`src/rtl/cpu_bus_bridge.sv`:
```
// Bridges a CPU's split instruction/data memory ports onto a single request/ack bus.
// One CPU step walks IDLE -> [DATA] -> [FETCH] -> DONE, with a per-access timeout.
module cpu_bus_bridge #(
   parameter int unsigned TIMEOUT   = 255,
   parameter logic [31:0] NOP_INSTR = 32'h0000_0013
) (
   input  logic        clk_i,
   input  logic        rst_i,
   input  logic        instr_mem_rd_i,
   input  logic [31:0] instr_mem_addr_i,
   output logic [31:0] instr_mem_data_o,
   input  logic        data_mem_rd_i,
   input  logic        data_mem_wr_i,
   input  logic [31:0] data_mem_addr_i,
   input  logic [31:0] data_mem_data_i,
   input  logic [3:0]  byte_select_i,
   output logic [31:0] data_mem_data_o,
   output logic        mem_ready_o,
   output logic        bus_req_o,
   output logic        bus_we_o,
   output logic [31:0] bus_addr_o,
   output logic [31:0] bus_wdata_o,
   output logic [3:0]  bus_be_o,
   input  logic [31:0] bus_rdata_i,
   input  logic        bus_ack_i,
   output logic        bus_err_o
);

   typedef enum logic [1:0] {
      IDLE  = 2'd0,
      DATA  = 2'd1,
      FETCH = 2'd2,
      DONE  = 2'd3
   } state_e;

   localparam logic [15:0] CNT_LAST = 16'(TIMEOUT - 1);

   state_e      state_q, state_d;
   logic [15:0] cnt_q, cnt_d;
   logic [31:0] instr_q, instr_d;
   logic [31:0] data_q, data_d;
   logic        err_q, err_d;

   logic busy;
   logic expired;
   logic finish;
   logic abort;

   assign busy    = (state_q == DATA) || (state_q == FETCH);
   assign expired = (cnt_q == CNT_LAST);
   assign finish  = busy && (bus_ack_i || expired);
   // Ack in the final wait cycle takes priority over the timeout.
   assign abort   = busy && !bus_ack_i && expired;

   always_ff @(posedge clk_i or posedge rst_i) begin
      if (rst_i) begin
         state_q <= IDLE;
         cnt_q   <= '0;
         instr_q <= '0;
         data_q  <= '0;
         err_q   <= 1'b0;
      end else begin
         state_q <= state_d;
         cnt_q   <= cnt_d;
         instr_q <= instr_d;
         data_q  <= data_d;
         err_q   <= err_d;
      end
   end

   always_comb begin
      state_d = state_q;
      case (state_q)
         IDLE: begin
            if (data_mem_rd_i || data_mem_wr_i) state_d = DATA;
            else if (instr_mem_rd_i)            state_d = FETCH;
            else                                state_d = DONE;
         end
         DATA: begin
            if (finish) state_d = instr_mem_rd_i ? FETCH : DONE;
         end
         FETCH: begin
            if (finish) state_d = DONE;
         end
         DONE:    state_d = IDLE;
         default: state_d = IDLE;
      endcase
   end

   always_comb begin
      cnt_d   = cnt_q;
      instr_d = instr_q;
      data_d  = data_q;
      err_d   = err_q | abort;
      if (state_d != state_q) begin
         cnt_d = '0;
      end else if (busy) begin
         cnt_d = cnt_q + 16'd1;
      end
      if (state_q == DATA && !data_mem_wr_i) begin
         if (bus_ack_i)  data_d = bus_rdata_i;
         else if (abort) data_d = '0;
      end
      if (state_q == FETCH) begin
         if (bus_ack_i)  instr_d = bus_rdata_i;
         else if (abort) instr_d = NOP_INSTR;
      end
   end

   always_comb begin
      mem_ready_o = (state_q == DONE);
      bus_req_o   = busy;
      bus_we_o    = 1'b0;
      bus_addr_o  = '0;
      bus_wdata_o = '0;
      bus_be_o    = '0;
      case (state_q)
         DATA: begin
            bus_addr_o = data_mem_addr_i;
            if (data_mem_wr_i) begin
               bus_we_o    = 1'b1;
               bus_wdata_o = data_mem_data_i;
               bus_be_o    = byte_select_i;
            end else begin
               bus_be_o = '1;
            end
         end
         FETCH: begin
            bus_addr_o = instr_mem_addr_i;
            bus_be_o   = '1;
         end
         default: ;
      endcase
   end

   assign instr_mem_data_o = instr_q;
   assign data_mem_data_o  = data_q;
   assign bus_err_o        = err_q;

endmodule

```
`config.mk`:
```
export PLATFORM = ihp-sg13g2
export DESIGN_NAME = cpu_bus_bridge
export DESIGN_NICKNAME = d
export VERILOG_FILES = /design/src/rtl/cpu_bus_bridge.sv
export SDC_FILE = /design/constraint.sdc
export NUM_CORES = 1
export LEC_CHECK = 0
export BUFFER_PORTS_ARGS = -buffer_cell sg13g2_buf_2
export CAP_MARGIN = 20
export CORE_MARGIN = 20
export CORE_UTILIZATION = 40
export DETAILED_ROUTE_END_ITERATION = 6
export MAX_ROUTING_LAYER = Metal4
export PLACE_DENSITY = 0.78
export RECOVER_POWER = 100
export SLEW_MARGIN = 20
export SYNTH_ARGS = -nofsm -noshare
export SYNTH_HDL_FRONTEND = slang
export SYNTH_SLANG_ARGS = --single-unit
export TNS_END_PERCENT = 10
```
`constraint.sdc`:
```
create_clock -name clk_i -period 4.2 [get_ports clk_i]
set_input_delay 0.42 -clock clk_i [delete_from_list [all_inputs] [get_ports clk_i]]
set_output_delay 0.42 -clock clk_i [all_outputs]
set_load 0.005 [all_outputs]
```
==> results of run 1 <==
==> cells by family after synthesis <==
| family | count (synthesis) |
|---|---|
| buffers and inverters | 145 |
| AND/OR/NAND/NOR | 106 |
| flip-flops | 83 |
| XOR/XNOR | 14 |
| AO/OA/AOI/OAI | 173 |
==> worst reg2reg max path, stage by stage (launching register included) <==
cell and delay (ps):
dfrbpq_1 230, nand2b_1 250, nor3_1 530, buf_1 270, buf_1 170, buf_1 200, a22oi_1 100, o21ai_1 60
==> registers in the layout, indices dropped and copies added (netlist names) <==
register	flops
cnt_q	16
state_q	2
instr_mem_data_o	32
data_mem_data_o	32
bus_err_o	1
==> synthesized netlist by cell type (all sizes together) <==
cell / count
inv: 100
a22oi: 93
dfrbpq: 83
o21ai: 73
buf: 45
and2: 34
nor2: 18
nand2: 11
xnor2: 9
a21oi: 7
nand3: 7
nor2b: 7
nand2b: 6
nor4: 6
nor3: 5
xor2: 5
nand4: 4
or2: 3
and4: 2
or4: 2
nand3b: 1
==> cell type report <==
type	count	area [um2]
fillers	1166	8960
inverters	100	544
repair buffers	330	2640
flip-flops and latches	83	4070
clock inverters	13	70.8
clock buffers	17	749
multi-input cells	293	2900
==> power groups by stage <==
| stage | combinational [mW] | sequential [mW] | clock, mW |
|---|---|---|---|
| floorplan | 0.567 | 1.47 | 0 |
| global placement | 1.06 | 1.50 | 0 |
| detailed placement | 1.07 | 1.50 | 0 |
| CTS | 1.07 | 1.50 | 0.845 |
| global route | 1.10 | 1.52 | 0.877 |
| finish | 0.975 | 1.49 | 0.836 |
==> worst max-delay path by stage <==
| stage | end | slack (ps) |
|---|---|---|
| 3_3_place_gp | instr_mem_data_o[18] | 2350 |
| 2_1_floorplan | bus_err_o | 2130 |
| 6_report | bus_wdata_o[23] | 2120 |
| 5_1_grt | bus_wdata_o[5] | 1940 |
| 4_1_cts | bus_wdata_o[13] | 2110 |
| 3_5_place_dp | instr_mem_data_o[19] | 2300 |
==> through the flow <==
step                cells  power, mW  utilization  instance area, um2
floorplan             521       2.04            -                8180
CTS                   836       3.42        0.564               11200
detailed placement    806       2.58        0.523               10400
finish                836       3.30        0.551               11000
global route          836       3.49        0.551               11000
global placement      806       2.56        0.523               10400
==> metal layers <==
layer | global-route usage | wire, um | vias up
Metal2 | 0.221 | 11000 | 2136
Metal1 | - | - | 2441
Metal5 | - | 0 | -
Metal4 | 0 | 847 | 0
Metal3 | 0.153 | 11500 | 133
==> impl_metrics.env, run 1 <==
export IMPL_status="finished, violations left"
export IMPL_violations="fanout limit"
export IMPL_synth_nets=659
export IMPL_vdd_drop_max_mv=3.01
export IMPL_hold_path_depth=1
export IMPL_max_slew_margin=0.765
export IMPL_fin_crit_ps=2080
export IMPL_worst_pin_slew_ps=589
export IMPL_crit_top_cell="buf_1"
export IMPL_clock_latency_ps=290
export IMPL_critPathBufInv=5
export IMPL_synth_comb_area_leader="compound AO/OA/AOI/OAI gates"
export IMPL_hold_start="bus_err_o"
export IMPL_synth_mux_area_frac=0
export IMPL_hold_buffers=0
export IMPL_crit_path_end_kind="output port"
export IMPL_synth_largest_area_cell="dfrbpq_1"
export IMPL_synthSimpleGateAreaFrac=0.120
export IMPL_cts_root_buf="buf_8"
export IMPL_cts_tree="done"
export IMPL_p_per_area_nw_per_um2=301
export IMPL_setup_ws_ps=2120
export IMPL_p_clk_frac=0.253
export IMPL_initial_core_util=0.410
export IMPL_drc=0
export IMPL_fin_nets=963
export IMPL_hold_path_class="reg -> reg"
export IMPL_cts_setup_buffers=0
export IMPL_place_ws_ps=2300
export IMPL_rsz0062_at_grt="no"
export IMPL_synth_xor_area_frac=0.0249
export IMPL_row_count=37
export IMPL_crit_start="state_q[0]"
export IMPL_crit_family="buffers and inverters"
export IMPL_cp_depth=8
export IMPL_fin_tns_setup_ps=0
export IMPL_cts_buffers=17
export IMPL_die_area_um2=33500
export IMPL_drt_iter0_markers=245
export IMPL_drv_fanout=1
export IMPL_grt_start_max_net_pins=17
export IMPL_r2r_start="state_q[1]"
export IMPL_power_frac_seq=0.452
export IMPL_swShare=0.283
export IMPL_synth_warnings=1
export IMPL_skew_ps=4.46
export IMPL_grt_pass1_wl_um=34600
export IMPL_synth_area_leaders="dfrbpq_1, a22oi_1, o21ai_1"
export IMPL_htree_levels=4
export IMPL_seq_area_frac_synth=0.497
export IMPL_path_max_fanout=8
export IMPL_worstPathArrival_ps=1660
export IMPL_r2r_cells=7
export IMPL_power_leakage_nw=625
export IMPL_drv_slew=0
export IMPL_grt_usage=0.127
export IMPL_maxCapViolCount=0
export IMPL_cts_sinks=83
export IMPL_mostFrequentLayoutCells="buf_1, buf_2, inv_1, a22oi_1, dfrbpq_1"
export IMPL_antenna_found_initial=0
export IMPL_num_vias=4710
export IMPL_wl_per_cell_um=27.9
export IMPL_io_pins=274
export IMPL_clk_path_buf_depth=2
export IMPL_drtAntennaViolNets=0
export IMPL_holdWs_ps=300
export IMPL_syn2layout_area_growth_pct=34.2
export IMPL_p_int_mw=2.37
export IMPL_p_comb_frac=0.295
export IMPL_cp_slowest_cell="dfrbpq_1"
export IMPL_die_h_um=183
export IMPL_layout_commonest_cell="buf_1"
export IMPL_numPortBuffers=273
export IMPL_netlist_area_um2=8180
export IMPL_r2r_end="data_mem_data_o[30]"
export IMPL_p_sw_mw=0.937
export IMPL_syn_inst=521
export IMPL_routed_wl_um=23400
export IMPL_synth_compound_area_share=0.212
export IMPL_place_gp_congestion=0.801
export IMPL_yosysUniqueCellTypes=27
export IMPL_core_um2=19900
export IMPL_fin_crit_sh=0.495
export IMPL_min_to="bus_err_o"
export IMPL_cp_start_kind="register"
export IMPL_grt_pass1_vias=4650
export IMPL_clk_pin_slew_ps=30
export IMPL_max_freq_ghz=0.481
export IMPL_avgSynthCellArea_um2=15.7
export IMPL_taps=0
export IMPL_crit_type="reg -> out"
export IMPL_drive_gt1_frac=0.185
export IMPL_post_dp_hpwl_um=19900
export IMPL_antenna_cells=0
export IMPL_grt_ovfl_total=0
export IMPL_viasPerCell=5.63
export IMPL_die_width_um=183
export IMPL_dr_pass1_iters=4
export IMPL_reg2reg_slack_ps=2240
export IMPL_cpPeakStageDelay_ps=180
export IMPL_path_cells="buf_1 -> nor2b_1 -> buf_1 -> and2_1 -> buf_1 -> buf_1 -> and2_1 -> buf_1"
export IMPL_cts_resized_gates=0
export IMPL_hold_violations=0
export IMPL_synth_top_area_frac=0.497
export IMPL_synth_seq_cells=83
export IMPL_setup_violations=0
export IMPL_cp_data_required_time_ps=3780
(Power assumes the default switching activity.)
==> run 2, diff against run 1 <==
PLACE_DENSITY = 0.81   (was 0.78)
clock period = 1.9 ns   (was 4.2 ns; I/O delays follow)
==> impl_metrics.env, run 2 (same netlist as run 1, synthesis figures left out) <==
export IMPL_path_max_fanout=8
export IMPL_grt_pass1_wl_um=34800
export IMPL_fin_nets=971
export IMPL_cp_data_required_time_ps=2060
export IMPL_cts_root_buf="buf_8"
export IMPL_placed_area_um2=10600
export IMPL_cts_buffers=17
export IMPL_p_sw_mw=2.09
export IMPL_vdd_drop_max_mv=8.33
export IMPL_max_slew_margin=0.807
export IMPL_drc=0
export IMPL_cts_tree="done"
export IMPL_worst_pin_slew_ps=485
export IMPL_finalInstanceArea_um2=11000
export IMPL_drtAntennaViolNets=0
export IMPL_cts_sinks=83
export IMPL_drt_iter0_markers=273
export IMPL_violations="fanout limit"
export IMPL_grt_start_max_net_pins=17
export IMPL_worstPathArrival_ps=1870
export IMPL_r2r_end="data_mem_data_o[16]"
export IMPL_crit_start="cnt_q[4]"
export IMPL_drv_slew=0
export IMPL_cp_start_kind="register"
export IMPL_maxCapViolCount=0
export IMPL_num_vias=4668
export IMPL_taps=0
export IMPL_p_comb_frac=0.299
export IMPL_place_gp_congestion=0.838
export IMPL_power_frac_seq=0.449
export IMPL_power_leakage_nw=618
export IMPL_status="finished, violations left"
export IMPL_hold_buffers=0
export IMPL_fin_crit_sh=0.896
export IMPL_die_width_um=183
export IMPL_clock_latency_ps=300
export IMPL_fin_crit_ps=1700
export IMPL_crit_type="reg -> reg"
export IMPL_setup_violations=0
export IMPL_initial_core_util=0.410
export IMPL_hold_start="bus_rdata_i[7]"
export IMPL_numPortBuffers=273
export IMPL_clk_path_buf_depth=2
export IMPL_r2r_cells=7
export IMPL_p_clk_frac=0.252
export IMPL_setup_ws_ps=197
export IMPL_drv_fanout=1
export IMPL_p_int_mw=5.25
export IMPL_clk_pin_slew_ps=30
export IMPL_endpoint="data_mem_data_o[16]"
export IMPL_grt_usage=0.129
export IMPL_grt_ovfl_total=0
export IMPL_wl_per_cell_um=28.2
export IMPL_mostFrequentLayoutCells="buf_1, buf_2, inv_1, a22oi_1, dfrbpq_1"
export IMPL_rsz0062_at_grt="no"
export IMPL_core_um2=19900
export IMPL_io_pins=274
export IMPL_routed_wl_um=23800
export IMPL_hold_path_class="in -> reg"
export IMPL_skew_ps=9.79
export IMPL_dr_pass1_iters=4
export IMPL_syn2layout_area_growth_pct=35.1
export IMPL_die_area_um2=33500
export IMPL_grt_pass1_vias=4671
export IMPL_die_h_um=183
export IMPL_antenna_cells=0
export IMPL_layout_commonest_cell="buf_1"
export IMPL_post_dp_hpwl_um=20400
export IMPL_cts_resized_gates=0
export IMPL_place_ws_ps=382
export IMPL_row_count=37
export IMPL_max_freq_ghz=0.587
export IMPL_hold_violations=0
export IMPL_crit_path_end_kind="register"
export IMPL_swShare=0.285
export IMPL_viasPerCell=5.53
export IMPL_p_per_area_nw_per_um2=664
export IMPL_reg2reg_slack_ps=200
export IMPL_r2r_start="cnt_q[4]"
export IMPL_antenna_found_initial=0
export IMPL_fin_tns_setup_ps=0
export IMPL_drive_gt1_frac=0.188
export IMPL_cts_setup_buffers=0
export IMPL_htree_levels=4
-- run 2: cell types whose count changed in the layout (fill, tap and decap cells not counted) --
cell	change
buf_1	+5
nor3_2	+1
buf_2	+3
nor3_1	-1
-- run 2: worst min path at each step --
stage / endpoint / slack, ps / depth (start not counted)
finish: data_mem_data_o[7] / 100 / 3
global route: data_mem_data_o[29] / 80 / 3
CTS: data_mem_data_o[30] / 80 / 3
detailed placement: bus_err_o / 280 / 1
global placement: bus_err_o / 280 / 1
floorplan: bus_err_o / 270 / 1
-- run 2: worst max-delay path: stages, from the launching register on --
cell and delay, ps:
dfrbpq_1 220, nand4_1 180, or4_1 230, o21ai_1 250, buf_1 230, buf_1 210, buf_1 160, o21ai_1 80
-- run 2: power groups by stage --
stage          combinational (mW)  sequential (mW)  clock [mW]
6_report                     2.19             3.30        1.85
5_1_grt                      2.46             3.35        1.94
4_1_cts                      2.42             3.31        1.87
3_5_place_dp                 2.42             3.32           0
3_3_place_gp                 2.37             3.31           0
2_1_floorplan                1.25             3.26           0
-- run 2: cell type report --
cell class              instances  area [um2]
inverters                     100         544
repair buffers                338        2710
clock inverters                13        70.8
clock buffers                  17         749
fillers                      1165        8890
multi-input cells             293        2910
flip-flops and latches         83        4070
-- run 2: through the flow --
stage          total power [mW]  instances  hold WS [ps]   util
5_1_grt                    7.75        844          78.8  0.554
6_report                   7.34        844           103  0.554
2_1_floorplan              4.51        521           271      -
3_3_place_gp               5.67        814           276  0.530
4_1_cts                    7.60        844          81.9  0.571
3_5_place_dp               5.74        814           278  0.530
-- run 2: layer usage --
| layer | vias to the layer above | wire (um) | track usage | share of wire |
|---|---|---|---|---|
| Metal2 | 2106 | 11800 | 0.227 | 0.49 |
| Metal1 | 2456 | - | - | - |
| Metal4 | 0 | 577 | 0.000269 | 0.024 |
| Metal5 | - | 0 | - | 0 |
| Metal3 | 106 | 11500 | 0.152 | 0.48 |
==> run 3, diff against run 2 <==
SLEW_MARGIN = not set   (was 20)
clock period = 1.5 ns   (was 1.9 ns; I/O delays follow)
==> impl_metrics.env, run 3 (same netlist as run 1, synthesis figures left out) <==
export IMPL_drv_slew=0
export IMPL_fin_crit_sh=0.938
export IMPL_drtAntennaViolNets=0
export IMPL_htree_levels=4
export IMPL_layout_commonest_cell="buf_1"
export IMPL_wl_per_cell_um=27.6
export IMPL_setup_ws_ps=93.7
export IMPL_max_slew_margin=0.842
export IMPL_setup_violations=0
export IMPL_num_vias=4602
export IMPL_viasPerCell=5.43
export IMPL_clock_latency_ps=290
export IMPL_syn2layout_area_growth_pct=36.0
export IMPL_power_leakage_nw=614
export IMPL_wl_metal4_um=398
export IMPL_initial_core_util=0.410
export IMPL_hold_path_class="in -> reg"
export IMPL_seq_area_um2=4070
export IMPL_max_freq_ghz=0.711
export IMPL_crit_path_end_kind="register"
export IMPL_drc=0
export IMPL_die_h_um=183
export IMPL_critPathBufInv=2
export IMPL_drive_gt1_frac=0.209
export IMPL_violations="fanout limit"
export IMPL_grt_pass1_wl_um=34100
export IMPL_core_um2=19900
export IMPL_die_area_um2=33500
export IMPL_row_count=37
export IMPL_rsz0062_at_grt="no"
export IMPL_crit_type="reg -> reg"
export IMPL_dr_pass1_iters=4
export IMPL_place_ws_ps=63.3
export IMPL_grt_ovfl_total=0
export IMPL_fin_nets=974
export IMPL_grt_start_max_net_pins=17
export IMPL_io_pins=274
export IMPL_cp_data_required_time_ps=1670
export IMPL_numPortBuffers=273
export IMPL_drt_iter0_markers=306
export IMPL_die_width_um=183
export IMPL_place_gp_congestion=0.865
export IMPL_fin_tns_setup_ps=0
export IMPL_cts_tree="done"
export IMPL_maxCapViolCount=0
export IMPL_routed_wl_um=23400
export IMPL_antenna_found_initial=0
export IMPL_cts_sinks=83
export IMPL_cp_slowest_cell="or4_1"
export IMPL_worstPathArrival_ps=1570
export IMPL_grt_usage=0.126
export IMPL_worst_pin_slew_ps=397
export IMPL_cts_buffers=17
export IMPL_status="finished, violations left"
export IMPL_cpPeakStageDelay_ps=260
export IMPL_vdd_drop_max_mv=11.5
export IMPL_p_per_area_nw_per_um2=837
export IMPL_grt_pass1_vias=4682
export IMPL_cts_root_buf="buf_8"
export IMPL_post_dp_hpwl_um=20000
export IMPL_drv_fanout=1
export IMPL_hold_violations=0
export IMPL_taps=0
export IMPL_clk_path_buf_depth=2
export IMPL_crit_family="simple AND/OR/NAND/NOR gates"
export IMPL_crit_top_cell="o21ai_1"
export IMPL_fin_crit_ps=1410
export IMPL_multi_input_area_um2=2910
export IMPL_drt_metal2_wl_um=11200
export IMPL_wl_metal3_um=11800
export IMPL_path_max_fanout=7
export IMPL_fill_cells=1178
export IMPL_mostFrequentLayoutCells="buf_1, buf_2, inv_1, a22oi_1, dfrbpq_1"
export IMPL_clk_pin_slew_ps=30
export IMPL_cp_start_kind="register"
export IMPL_antenna_cells=0
export IMPL_path_cells="nand4_1 -> or4_1 -> o21ai_1 -> buf_2 -> buf_1 -> o21ai_1"
export IMPL_skew_ps=7.27
[run 3: cell count changes in the layout (fill, tap and decap cells not counted), sizes merged]
| cell | before | now |
|---|---|---|
| buf | 355 | 358 |
[run 3: report_power, final]
| group | total [mW] | internal (mW) | switching (mW) |
|---|---|---|---|
| sequential | 4.18 | 3.83 | 0.348 |
| clock | 2.33 | 1.62 | 0.711 |
| combinational | 2.80 | 1.25 | 1.55 |
[run 3: worst reg2reg max path, delay by kind of cell (launching register included)]
kind	cells	stage delay [ps]
buffers and inverters	2	330
AO/OA/AOI/OAI	2	230
AND/OR/NAND/NOR	2	500
flip-flops	1	220
[run 3: worst paths after layout]
check / startpoint / endpoint / slack [ps] / cells past startpoint
worst max-delay path: cnt_q[4] / data_mem_data_o[31] / 90 / 6
worst min-delay path: bus_rdata_i[20] / instr_mem_data_o[20] / 60 / 3
worst max register to register: cnt_q[4] / data_mem_data_o[31] / 90 / 6
worst min register to register: bus_err_o / bus_err_o / 290 / 1
max in group asynchronous: rst_i / instr_mem_data_o[3] / 820 / 4
min in group asynchronous: rst_i / data_mem_data_o[0] / 170 / 2
[run 3: area by class of cell]
cell class                      instances  share of cell area
Clock buffer                           17              0.0674
Timing Repair Buffer                  341               0.250
Sequential cell                        83               0.366
Multi-Input combinational cell        293               0.262
Clock inverter                         13             0.00636
Inverter                              100              0.0489
[run 3: stage by stage]
stage,utilization,hold WS [ps],instances,area [um2],power (mW)
global route,0.558,51.6,847,11100,9.84
CTS,0.570,47.9,847,11400,9.61
global placement,0.529,278,817,10500,7.19
floorplan,-,271,521,8180,5.71
detailed placement,0.529,286,817,10500,7.26
finish,0.558,63.1,847,11100,9.31
[run 3: metal layers]
metal,track usage,share of wire,up-vias
Metal1,-,-,2462
Metal2,0.213,0.48,2056
Metal3,0.156,0.50,84
Metal4,0,0.017,0
Metal5,-,0,-
[run 3: what timing repair did]
item                       in CTS  in global routing
resized for setup               2                  9
pin swaps                       0                  1
setup endpoints to repair      14                 57
hold buffers                    0                  0
setup buffers                   0                  0
